<file path="src/rtl/arb_defs.sv">
// Shared definitions for the 4-way round-robin arbiter: state encoding,
// requester count and the rotating priority search.
package arb_defs;

  localparam int NUM_REQ = 4;

  typedef enum logic {
    IDLE  = 1'b0,
    GRANT = 1'b1
  } arb_state_e;

  // First requesting index found scanning upward from ptr, modulo 4.
  function automatic logic [1:0] rr_pick(input logic [NUM_REQ-1:0] req,
                                         input logic [1:0]         ptr);
    logic [1:0] idx;
    logic       found;
    rr_pick = ptr;
    found   = 1'b0;
    for (int i = 0; i < NUM_REQ; i++) begin
      idx = ptr + 2'(i);
      if (!found && req[idx]) begin
        rr_pick = idx;
        found   = 1'b1;
      end
    end
  endfunction

endpackage

</file>
<file path="src/rtl/decoder2to4.sv">
// 2-to-4 one-hot decoder with enable; output is all-zero when disabled.
module decoder2to4 (
  input  logic [1:0] inp,
  input  logic       enable,
  output logic [3:0] out
);

  always_comb begin
    out = 4'b0000;
    if (enable) out[inp] = 1'b1;
  end

endmodule

</file>
<file path="src/rtl/rr_arbiter4.sv">
// Four-requester round-robin arbiter with a bounded hold time and a
// mandatory idle gap between consecutive grants.
module rr_arbiter4
  import arb_defs::*;
#(
  parameter int MAX_HOLD = 15
) (
  input  logic               clk,
  input  logic               rst,
  input  logic [NUM_REQ-1:0] req,
  output logic [NUM_REQ-1:0] gnt,
  output logic [1:0]         gnt_id,
  output logic               busy,
  output logic               timeout
);

  arb_state_e state_q, state_d;
  logic [1:0] ptr_q, ptr_d;
  logic [7:0] hold_cnt_q, hold_cnt_d;
  logic [1:0] gnt_id_q, gnt_id_d;
  logic [1:0] winner;
  logic       owner_req;
  logic       hold_limit;

  assign winner     = rr_pick(req, ptr_q);
  assign owner_req  = req[gnt_id_q];
  assign hold_limit = (hold_cnt_q == 8'(MAX_HOLD - 1));

  always_comb begin
    state_d    = state_q;
    ptr_d      = ptr_q;
    hold_cnt_d = hold_cnt_q;
    gnt_id_d   = gnt_id_q;
    timeout    = 1'b0;
    unique case (state_q)
      IDLE: begin
        if (req != '0) begin
          state_d    = GRANT;
          gnt_id_d   = winner;
          ptr_d      = winner + 2'd1;
          hold_cnt_d = 8'd0;
        end
      end
      GRANT: begin
        // Every exit goes through IDLE, which enforces the one-cycle gap.
        if (!owner_req) begin
          state_d = IDLE;
        end else if (hold_limit) begin
          state_d = IDLE;
          timeout = !rst;
        end else begin
          hold_cnt_d = hold_cnt_q + 8'd1;
        end
      end
      default: state_d = IDLE;
    endcase
  end

  always_ff @(posedge clk) begin
    if (rst) begin
      state_q    <= IDLE;
      ptr_q      <= 2'd0;
      hold_cnt_q <= 8'd0;
      gnt_id_q   <= 2'd0;
    end else begin
      state_q    <= state_d;
      ptr_q      <= ptr_d;
      hold_cnt_q <= hold_cnt_d;
      gnt_id_q   <= gnt_id_d;
    end
  end

  assign busy   = (state_q == GRANT);
  assign gnt_id = gnt_id_q;

  decoder2to4 u_dec (
    .inp    (gnt_id_q),
    .enable (state_q == GRANT),
    .out    (gnt)
  );

endmodule

</file>
<file path="config.mk">
export PLATFORM = asap7
export DESIGN_NAME = rr_arbiter4
export DESIGN_NICKNAME = d
export VERILOG_FILES = /design/src/rtl/arb_defs.sv /design/src/rtl/decoder2to4.sv /design/src/rtl/rr_arbiter4.sv
export SDC_FILE = /design/constraint.sdc
export NUM_CORES = 1
export LEC_CHECK = 0
export BUFFER_PORTS_ARGS = -buffer_cell BUFx2_ASAP7_75t_R
export CAP_MARGIN = 20
export CORE_UTILIZATION = 55
export CORNER = WC
export DETAILED_ROUTE_END_ITERATION = 6
export GPL_ROUTABILITY_DRIVEN = 0
export HOLD_SLACK_MARGIN = 2.0
export PLACE_DENSITY = 0.75
export SYNTH_ARGS = -nofsm -noshare
export SYNTH_HDL_FRONTEND = slang
export SYNTH_HIERARCHICAL = 1
export SYNTH_MINIMUM_KEEP_SIZE = 0
export SYNTH_SLANG_ARGS = --single-unit
</file>
<file path="constraint.sdc">
# times in ps, capacitances in fF
create_clock -name clk -period 490 [get_ports clk]
set_input_delay 0 -clock clk [delete_from_list [all_inputs] [get_ports clk]]
set_output_delay 0 -clock clk [all_outputs]
set_load 5 [all_outputs]
</file>
==> results of run 1 <==
## worst register-to-register path: cells and delay by family (launching register included)
family	cells	stage delay (ps)
DFF	1	108
AOI/OAI and AO/OA	1	29
and+or+nand+nor	4	233
## final cells by class
class	instances	area (um2)
timing repair buffer	17	1.239
clock buffer	4	0.4228
inverter	18	0.8602
multi-input combinational	72	7.771
sequential	13	3.791
tap	34	0.9914
fill	130	6.736
## cell usage in the layout (no fill, tap or decap)
master,n
NOR2x1,3
BUFx2,20
AOI21x1,6
AND4x1,1
OAI21x1,4
AO22x1,4
INVx4,1
NAND2x2,1
XNOR2x2,2
OR4x2,2
OR3x1,8
AND3x2,5
AND2x2,3
OR2x2,4
AO222x2,1
OR4x1,1
BUFx10,1
DFFHQNx1,13
AND5x2,1
OA31x2,1
OA211x2,4
AND3x1,6
OR5x1,1
INVx1,15
NAND2x1,6
AO21x1,3
OA21x2,5
INVx2,2
## layer usage
metal / routed length, um / GRT usage (%) / vias up / share of wire (%)
M1: - / - / 405 / -
M2: 90 / 15.63 / 508 / 39
M7: 0 / 0 / - / 0
M3: 107 / 12.80 / 62 / 47
M6: 0 / 0 / 0 / 0
M5: 3 / 1.463 / 0 / 1.3
M4: 27 / 4.004 / 7 / 12
## how the worst min path moves through the flow
stage | slack [ps] | start | depth (start not counted) | to
finish | 18 | rst | 5 | hold_cnt_q[3]
detailed placement | 31 | rst | 2 | busy
global placement | 33 | rst | 2 | busy
CTS | 18 | rst | 5 | hold_cnt_q[3]
global route | 17 | rst | 5 | hold_cnt_q[3]
floorplan | -9 | rst | 1 | busy
## power by group through the flow
stage               registers (uW)  logic (uW)  clock network [uW]
finish                        29.4        20.5                20.2
CTS                           29.4        20.6                20.2
global placement              30.4        19.7                   0
floorplan                     30.1        17.3                   0
detailed placement            30.4        20.0                   0
global route                  29.6        21.5                21.1
## logic make-up (layout without fill, tap and decap cells)
kind of cell | after synthesis | in the layout
AOI/OAI and AO/OA | 28 | 28
xor gates and xnor gates | 2 | 2
buffers and inverters | 21 | 39
and+or+nand+nor | 42 | 42
DFF | 13 | 13
## sequential cells by signal (all words and copies together), names as in the netlist
register and count:
busy 1, ptr_q 2, hold_cnt_q 8, gnt_id 2
## timing repair
| action | 4_1_cts | 5_1_grt |
|---|---|---|
| setup buffers | 0 | 0 |
| hold buffers | 4 | 0 |
| endpoints found under the hold margin | 4 | 0 |
## stage by stage
| stage | utilization (%) | cell area, um2 | hold WS, ps | total power, uW |
|---|---|---|---|---|
| finish | 69.12 | 15.08 | 18.42 | 70.19 |
| global route | 69.12 | 15.08 | 17.48 | 72.19 |
| CTS | 69.12 | 15.08 | 18.35 | 70.17 |
| detailed placement | 65.84 | 14.36 | 31.33 | 50.39 |
| global placement | 65.84 | 14.36 | 32.65 | 50.01 |
| floorplan | - | 12.71 | -8.678 | 47.44 |
==> metrics.csv, run 1 <==
stage;metric;value;unit
timing;hold_viol_final;0;
clocking;clkLatencyLatePin;65;ps
floorplan;die_area;46.34;um2
global_route;grt_pass1_wl;395;um
floorplan;chipWidth;6.807;um
power_and_ir_drop;power.switching;22.29;uW
synth;yosys.area_share.xor_xnor;2.523;%
floorplan;die_h;6.807;um
timing;slew_violations;0;
synth;ys_seq_area_share;29.82;%
synth;synth_area_leaders;DFFHQNx1, AOI21x1, OR3x1;
critical_path;worstReg2RegEnd;hold_cnt_q[1];
global_route;overflow;0;
routing;dr.first_iter.drc_count;13;
placed_design;place_hpwl;171;um
critical_path;critPathLaunch;gnt_id[0];
power_and_ir_drop;switching_share;31.75;%
clocking;cts.reportedPaths.clkPinSlew;42;ps
critical_path;critPathMaxFanout;5;
routing;wl_per_cell;1.443;um
clocking;cts-root-buf;BUFx2;
floorplan;ios;14;
synth;async_flop_share;0;%
global_route;grt_max_degree;12;
finish;n_antenna_cell;0;
timing;slew_headroom;68.51;%
critical_path;cp.arrival;418;ps
clocking;numCtsBuffers;3;
timing;finalClockSkew;6.857;ps
timing;rsz0062_at_grt;no;
outcome;status;complete, no violations;
global_route;grt_pass1_vias;946;
clocking;cts.path.max_buffers;2;
placed_design;numPortBuffers;13;
timing;fmaxAchievable;2391;MHz
critical_path;crit_chain;INVx4 > OA211x2 > OR3x1 > INVx1 > AND3x1 > BUFx2;
power_and_ir_drop;p_per_area;4656;nW/um2
synth;synth_most_common_cell;INVx1;
routing;first_pass_iters;2;
critical_path;crit_type;reg2out;
synth;synth_top_area_share;29.82;%
global_route;track_usage;6.898;%
routing;via_per_inst;6.215;
timing;finalCritPeriodShare;85.36;%
critical_path;crit_end;timeout;
clocking;postCtsResizedCells;0;
synth;synth_nets;112;
timing;post-route-min-period;418.3;ps
synth;synth_cell_types;28;
synth;synth-compound-area-share;26.15;%
synth;synth_comb_area_leader;simple AND/OR/NAND/NOR gates;
critical_path;cp_top_family;flip-flops;
clocking;cts_tree;done;
critical_path;start_kind;register;
routing;ant_nets;0;
synth;yosysTopAreaCell;DFFHQNx1;
power_and_ir_drop;internal-power;47.72;uW
power_and_ir_drop;seq_power_share;41.9;%
critical_path;ff2ff_path_depth;5;
routing;drc_errors;0;
synth;syn_area;12.71;um2
placed_design;placed_cells;150;
floorplan;row_count;17;
timing;setup_tns;0;ps
synth;yosys.area_share.adder;0;%
floorplan;core;21.81;um2
worst_hold_path;hold_class;in2reg;
synth;synth_simple_gate_area_share;32.45;%
synth;yosys_warnings;33;
timing;worst_slack;71.73;ps
job;cap_viol_max_count;0;
critical_path;path_depth;6;
floorplan;start_util;58.29;%
clocking;htree_levels;1;
finish;area_delta_synth_final;18.58;%
synth;avgSynthCellArea;0.1199;um2
timing;setup_viol;0;
finish;drive_gt1_share;42.74;%
critical_path;r2r_slack;98;ps
critical_path;end_kind;output pin;
placed_design;pre_cts_ws;102.8;ps
critical_path;cp_num_buf_inv;3;
critical_path;slowest_stage;DFFHQNx1;
power_and_ir_drop;ir_drop;0.002740;V
routing;drt_wl_total;228;um
power_and_ir_drop;leakage;0.1821;uW
power_and_ir_drop;pwr-share-comb;29.3;%
finish;fin_cells;158;
synth;syn_inst;106;
synth;ys_ff_latch;13;
synth;synthTopCellsByCount;INVx1, DFFHQNx1, OR3x1;
power_and_ir_drop;pwr-share-clk;28.8;%
routing;vias;982;
critical_path;r2r-start;hold_cnt_q[5];
finish;nets;131;
critical_path;cpPeakStageDelay;105;ps
timing;worstMarginPinSlew;100.8;ps
clocking;clock-sinks;13;
synth;synth_ff_type;DFFHQNx1;
critical_path;cp.required;490;ps
Note: power is estimated with default switching activity, not from simulation.
==> inputs of run 2 (changes only) <==
--- a/config.mk
+++ b/config.mk
@@ -6,7 +6,6 @@
 export NUM_CORES = 1
 export LEC_CHECK = 0
 export BUFFER_PORTS_ARGS = -buffer_cell BUFx2_ASAP7_75t_R
-export CAP_MARGIN = 20
 export CORE_UTILIZATION = 55
 export CORNER = WC
 export DETAILED_ROUTE_END_ITERATION = 6
==> constraint.sdc (replaced) <==
# times in ps, capacitances in fF
create_clock -name clk -period 390 [get_ports clk]
set_input_delay 0 -clock clk [delete_from_list [all_inputs] [get_ports clk]]
set_output_delay 0 -clock clk [all_outputs]
set_load 5 [all_outputs]
==> run 2 against run 1 <==
Effect of this change: the run now ends with negative setup slack unresolved; largest power group unchanged; sequential power is 26% higher; flip-flop and latch count stayed put; clock power is 9% lower; sequential share of layout area is 0.75 points lower; hold slack better by 4.5 ps; first-iteration DRC count is 7.7% lower; register-to-register slack worse by 99 ps; utilization is 2.1 points higher; global-route usage hardly changed.
==> metrics.csv, run 2 (same netlist as run 1, synthesis figures left out) <==
stage;metric;value;unit;change
clocking;htree_levels;1;;unchanged
finish;largest_reg_flops;8;;unchanged
finish;fin_util;71.26;%;+2.1 points
placed_design;numPortBuffers;13;;unchanged
floorplan;die_h;6.807;um;unchanged
routing;drc_errors;0;;unchanged
routing;m3WireLength;103;um;-3.7%
finish;layout_common_cells;BUFx2, INVx1, DFFHQNx1;;
clocking;cts_tree;done;;
critical_path;cp_num_buf_inv;2;;-1
timing;finalClockSkew;5.049;ps;-1.807 ps
finish;n_antenna_cell;0;;unchanged
timing;slew_violations;0;;unchanged
clocking;numCtsBuffers;3;;unchanged
critical_path;cp_top_family;simple AND/OR/NAND/NOR gates;;
finish;nets;139;;+6.1%
clocking;cts-root-buf;BUFx2;;
critical_path;end_kind;output pin;;
clocking;clock-sinks;13;;unchanged
critical_path;slowest_stage;DFFHQNx1;;
timing;rsz0062_at_grt;yes;;
critical_path;crit_type;reg2out;;
timing;setup_viol;2;;+2
worst_hold_path;whs_endpoint;ptr_q[1];;
clocking;cts.reportedPaths.clkPinSlew;38;ps;-4 ps
routing;drt_wl_total;225;um;-1.3%
finish;layout_commonest_cell;BUFx2;;
routing;via_per_inst;6.127;;-1.4%
timing;fmaxAchievable;2553;MHz;
critical_path;crit_chain;NAND2x1 > OA211x2 > OR3x1 > INVx1 > AND3x1 > BUFx3;;
job;cap_viol_max_count;0;;unchanged
global_route;grt_max_degree;12;;unchanged
critical_path;r2r_slack;-0.6;ps;-99 ps
critical_path;worstReg2RegEnd;hold_cnt_q[3];;
outcome;violations;negative setup slack;;
worst_hold_path;whs_path_depth;5;;unchanged
routing;first_pass_iters;2;;unchanged
critical_path;critPathMaxFanout;5;;unchanged
power_and_ir_drop;p_per_area;5292;nW/um2;+14%
finish;drive_gt1_share;46.21;%;+3.5 points
critical_path;cp.arrival;392;ps;-27 ps
floorplan;row_count;17;;unchanged
floorplan;core;21.81;um2;unchanged
worst_hold_path;hold_class;in2reg;;
power_and_ir_drop;total_power;82.24;uW;+17%
outcome;status;finished, violations left;;
critical_path;start_kind;register;;
global_route;grt_pass1_wl;393;um;-0.51%
clocking;clkLatencyLatePin;63;ps;-2 ps
floorplan;chipWidth;6.807;um;unchanged
finish;area_delta_synth_final;22.25;%;
timing;post-route-min-period;391.7;ps;
clocking;cts.path.max_buffers;2;;unchanged
critical_path;cpPeakStageDelay;108;ps;+3 ps
timing;hold_viol_final;0;;unchanged
global_route;overflow;0;;unchanged
routing;dr.first_iter.drc_count;12;;-1
placed_design;place_hpwl;175.9;um;+2.9%
worst_hold_path;hold_path.startpoint;rst;;
critical_path;ff2ff_path_depth;6;;+1
timing;worstMarginPinSlew;99.25;ps;-1.516 ps
power_and_ir_drop;ir_drop;0.002676;V;-2.3%
finish;fin_cells;166;;+5.1%
routing;ant_nets;0;;unchanged
finish;largest-register;hold_cnt_q;;
global_route;track_usage;6.877;%;-0.021 points
floorplan;die_area;46.34;um2;unchanged
placed_design;placed_cells;155;;+3.3%
floorplan;start_util;58.29;%;unchanged
power_and_ir_drop;leakage;0.1912;uW;+5.0%
routing;dr_wl_m4;23;um;-15%
routing;m2Wirelength;90;um;unchanged
timing;finalCritPeriodShare;100.4;%;
timing;worst_slack;-1.736;ps;-73.46 ps
critical_path;cp.required;390;ps;-100 ps
routing;wl_per_cell;1.355;um;-6.1%
global_route;grt_pass1_vias;942;;-0.42%
floorplan;ios;14;;unchanged
timing;slew_headroom;68.99;%;+0.47 points
routing;vias;1017;;+3.6%
critical_path;r2r-start;gnt_id[1];;
## run 2: changes by cell type in the layout (fill, tap and decap cells not counted), sizes merged
cell	delta
BUF	+8
## run 2: area by class of cell
class | count | area [um2]
Sequential cell | 13 | 3.791
Clock buffer | 4 | 0.2916
Inverter | 18 | 0.8602
Multi-Input combinational cell | 72 | 7.771
Tap cell | 34 | 0.9914
Fill cell | 139 | 6.269
Timing Repair Buffer | 25 | 1.837
## run 2: timing repair
action	4_1_cts	5_1_grt
resized for setup	1	0
endpoints found under the setup margin	1	6
endpoints found under the hold margin	4	0
setup buffers	1	3
hold buffers	3	0
pin swaps	1	1
cloned	0	0
## run 2: power by group
group | switching, uW | leakage [uW] | total [uW] | internal, uW
Clock | 10.2 | 0.00377 | 18.3 | 8.09
Combinational | 14.3 | 0.153 | 26.9 | 12.5
Sequential | 2.95 | 0.0345 | 37.0 | 34.0
## run 2: how the worst max path moves through the flow
stage | from | endpoint | depth (start not counted)
after CTS | gnt_id[1] | hold_cnt_q[3] | 6
after global placement | gnt_id[1] | hold_cnt_q[1] | 5
final | gnt_id[1] | timeout | 6
after global routing | gnt_id[1] | timeout | 6
after floorplan | gnt_id[0] | hold_cnt_q[1] | 6
after detailed placement | gnt_id[1] | hold_cnt_q[1] | 5
## run 2: worst register-to-register path: stages, from the launching register on
cell and delay (ps):
DFFHQNx1 108, NAND2x1 21, OA211x2 59, OR3x1 52, BUFx2 39, OR5x1 80, OAI21x1 15
## run 2: through the flow
step           setup TNS (ps)  hold WS (ps)  area [um2]  setup WS (ps)
3_3_place_gp                0         32.28       14.73          12.24
6_report               -2.374         22.94       15.54         -1.736
5_1_grt                -24.06         27.00       15.54         -15.65
4_1_cts                -3.530         21.89       15.32         -1.909
3_5_place_dp                0         32.84       14.73          8.533
2_1_floorplan               0        -8.678       12.71          5.830
## run 2: routing by layer
metal | vias up | track usage (%) | part of all wire (%)
M7 | - | 0 | 0
M6 | 0 | 0 | 0
M5 | 0 | 2.146 | 2.7
M4 | 12 | 2.860 | 10
M3 | 56 | 12.73 | 46
M2 | 528 | 16.00 | 40
M1 | 421 | - | -
==> inputs of run 3 (changes only) <==
--- a/config.mk
+++ b/config.mk
@@ -12,6 +12,7 @@
 export GPL_ROUTABILITY_DRIVEN = 0
 export HOLD_SLACK_MARGIN = 2.0
 export PLACE_DENSITY = 0.75
+export SETUP_SLACK_MARGIN = 40.0
 export SYNTH_ARGS = -nofsm -noshare
 export SYNTH_HDL_FRONTEND = slang
 export SYNTH_HIERARCHICAL = 1
==> run 3 against run 2 <==
Effect of this change: the flow now finishes without violations; critical path depth did not move; first-iteration DRC count rose by 67%; die area did not move; non-clock buffer count rose by 2; critical endpoint unchanged; highest routed layer unchanged; setup slack improved by 3.1 ps; flip-flop and latch count did not move; largest power group unchanged; cell area rose by 2.3%; global-route usage rose by 0.13 points.
==> metrics.csv, run 3 (same netlist as run 1, synthesis figures left out) <==
stage;metric;value;unit;change
timing;rsz0062_at_grt;yes;;
clocking;clkLatencyLatePin;61;ps;about the same
routing;via_per_inst;6.154;;+0.45%
finish;largest-register;hold_cnt_q;;
critical_path;cp_top_family;simple AND/OR/NAND/NOR gates;;
routing;wl_per_cell;1.408;um;+3.9%
critical_path;slowest_stage;DFFHQNx1;;
clocking;htree_levels;1;;unchanged
clocking;cts.path.max_buffers;2;;unchanged
critical_path;cp.arrival;389;ps;-3 ps
critical_path;r2r-start;gnt_id[1];;
finish;fin_cells;169;;+1.8%
power_and_ir_drop;p_per_area;5266;nW/um2;-0.48%
routing;m3WireLength;129;um;+25%
floorplan;row_count;17;;unchanged
routing;vias;1040;;+2.3%
floorplan;chipWidth;6.807;um;unchanged
timing;hold_viol_final;0;;unchanged
power_and_ir_drop;leakage;0.1999;uW;+4.6%
finish;largest_reg_flops;8;;unchanged
routing;m2Wirelength;81;um;-10%
outcome;status;complete, no violations;;
routing;drc_errors;0;;unchanged
timing;post-route-min-period;388.6;ps;-3.109 ps
timing;finalClockSkew;4.898;ps;-0.1513 ps
finish;num-fill-cells;116;;-17%
global_route;track_usage;7.008;%;+0.13 points
floorplan;die_h;6.807;um;unchanged
floorplan;die_area;46.34;um2;unchanged
critical_path;ff2ff_path_depth;6;;unchanged
finish;n_antenna_cell;0;;unchanged
critical_path;worstReg2RegEnd;hold_cnt_q[2];;
finish;layout_common_cells;BUFx2, INVx1, DFFHQNx1;;
critical_path;path_depth;6;;unchanged
floorplan;core;21.81;um2;unchanged
placed_design;numPortBuffers;13;;unchanged
critical_path;crit_type;reg2out;;
routing;dr_wl_m4;21;um;-8.7%
floorplan;start_util;58.29;%;unchanged
clocking;numCtsBuffers;3;;unchanged
critical_path;cp_num_buf_inv;2;;unchanged
critical_path;cp.required;390;ps;about the same
placed_design;place_hpwl;171.8;um;-2.3%
timing;slew_violations;0;;unchanged
finish;nets;142;;+2.2%
routing;highest_layer;M5;;
finish;layout_commonest_cell;BUFx2;;
worst_hold_path;hold_class;in2reg;;
routing;first_pass_iters;2;;unchanged
worst_hold_path;whs_path_depth;4;;-1
routing;ant_nets;0;;unchanged
critical_path;critPathMaxFanout;5;;unchanged
critical_path;start_kind;register;;
critical_path;r2r_slack;9;ps;+9 ps
finish;area_delta_synth_final;25.00;%;
finish;fin_util;72.86;%;+1.6 points
worst_hold_path;hold_path.startpoint;rst;;
job;cap_viol_max_count;0;;unchanged
routing;drt_wl_total;238;um;+5.8%
critical_path;crit_chain;NAND2x1 > OA211x2 > OR3x1 > INVx1 > AND3x1 > BUFx3;;
placed_design;placed_cells;155;;unchanged
routing;dr.first_iter.drc_count;20;;+8
timing;slew_headroom;64.52;%;-4.5 points
global_route;overflow;0;;unchanged
clocking;cts-root-buf;BUFx2;;
timing;finalCritPeriodShare;99.65;%;-0.80 points
critical_path;cpPeakStageDelay;105;ps;-2 ps
timing;setup_viol;0;;-2
clocking;cts_tree;done;;
floorplan;ios;14;;unchanged
power_and_ir_drop;ir_drop;0.002180;V;-19%
clocking;clock-sinks;13;;unchanged
critical_path;end_kind;output pin;;
finish;drive_gt1_share;46.67;%;+0.45 points
timing;worstMarginPinSlew;113.5;ps;+14.30 ps
timing;fmaxAchievable;2573;MHz;+0.80%
global_route;grt_pass1_vias;1004;;+6.6%
global_route;grt_max_degree;11;;-1
clocking;cts.reportedPaths.clkPinSlew;38;ps;about the same
worst_hold_path;whs_endpoint;busy;;
global_route;grt_pass1_wl;408;um;+3.8%
## run 3: through the flow
step                      setup TNS, ps  hold slack, ps  setup WS [ps]  cell area, um2  total power, uW
final                                 0           12.83          1.373           15.89            83.69
after floorplan                       0          -8.678          8.801           12.71            59.56
after global routing             -8.943           9.670         -8.943           15.89            85.91
after detailed placement              0           33.07          10.26           14.73            63.12
after global placement                0           32.68          15.78           14.73            62.79
after CTS                             0           8.584          4.419           15.88            83.28
## run 3: area by class of cell
| cell class | instances | area (um2) | area share, % |
|---|---|---|---|
| multi-input combinational | 73 | 7.873 | 49.54 |
| sequential | 13 | 3.791 | 23.85 |
| timing repair buffer | 27 | 2.085 | 13.12 |
| tap | 34 | 0.9914 | 6.239 |
| inverter | 18 | 0.8602 | 5.413 |
| clock buffer | 4 | 0.2916 | 1.835 |
## run 3: metal layers
| metal | track usage, % | up-vias |
|---|---|---|
| M4 | 2.193 | 8 |
| M1 | - | 430 |
| M5 | 2.146 | 0 |
| M3 | 15.85 | 53 |
| M6 | 0 | 0 |
| M7 | 0 | - |
| M2 | 13.56 | 549 |
## run 3: how the worst max path moves through the flow
stage	start	slack (ps)	to
after floorplan	gnt_id[0]	9	hold_cnt_q[1]
after global placement	gnt_id[1]	16	hold_cnt_q[1]
after detailed placement	gnt_id[1]	10	hold_cnt_q[1]
after CTS	gnt_id[1]	4	timeout
after global routing	gnt_id[1]	-9	timeout
final	gnt_id[1]	1	timeout
## run 3: what timing repair did
item | 4_1_cts | 5_1_grt
setup buffers | 7 | 0
endpoints found under the hold margin | 4 | 0
pin swaps | 7 | 3
resized for setup | 2 | 1
cloned | 1 | 0
hold buffers | 2 | 0
setup endpoints to repair | 8 | 10
## run 3: worst register-to-register path, delay by kind of cell (launching register included)
family	cells	stage delay [ps]
simple gates	3	119
flops	1	105
compound gates	1	62
xor+xnor	1	47
buf+inv	1	34
## run 3: power breakdown
| group | internal [uW] | switching (uW) | total (uW) |
|---|---|---|---|
| logic | 13.4 | 15.1 | 28.7 |
| registers | 34.0 | 2.92 | 36.9 |
| clock network | 8.09 | 9.98 | 18.1 |
| total | 55.5 | 28.0 | 83.7 |
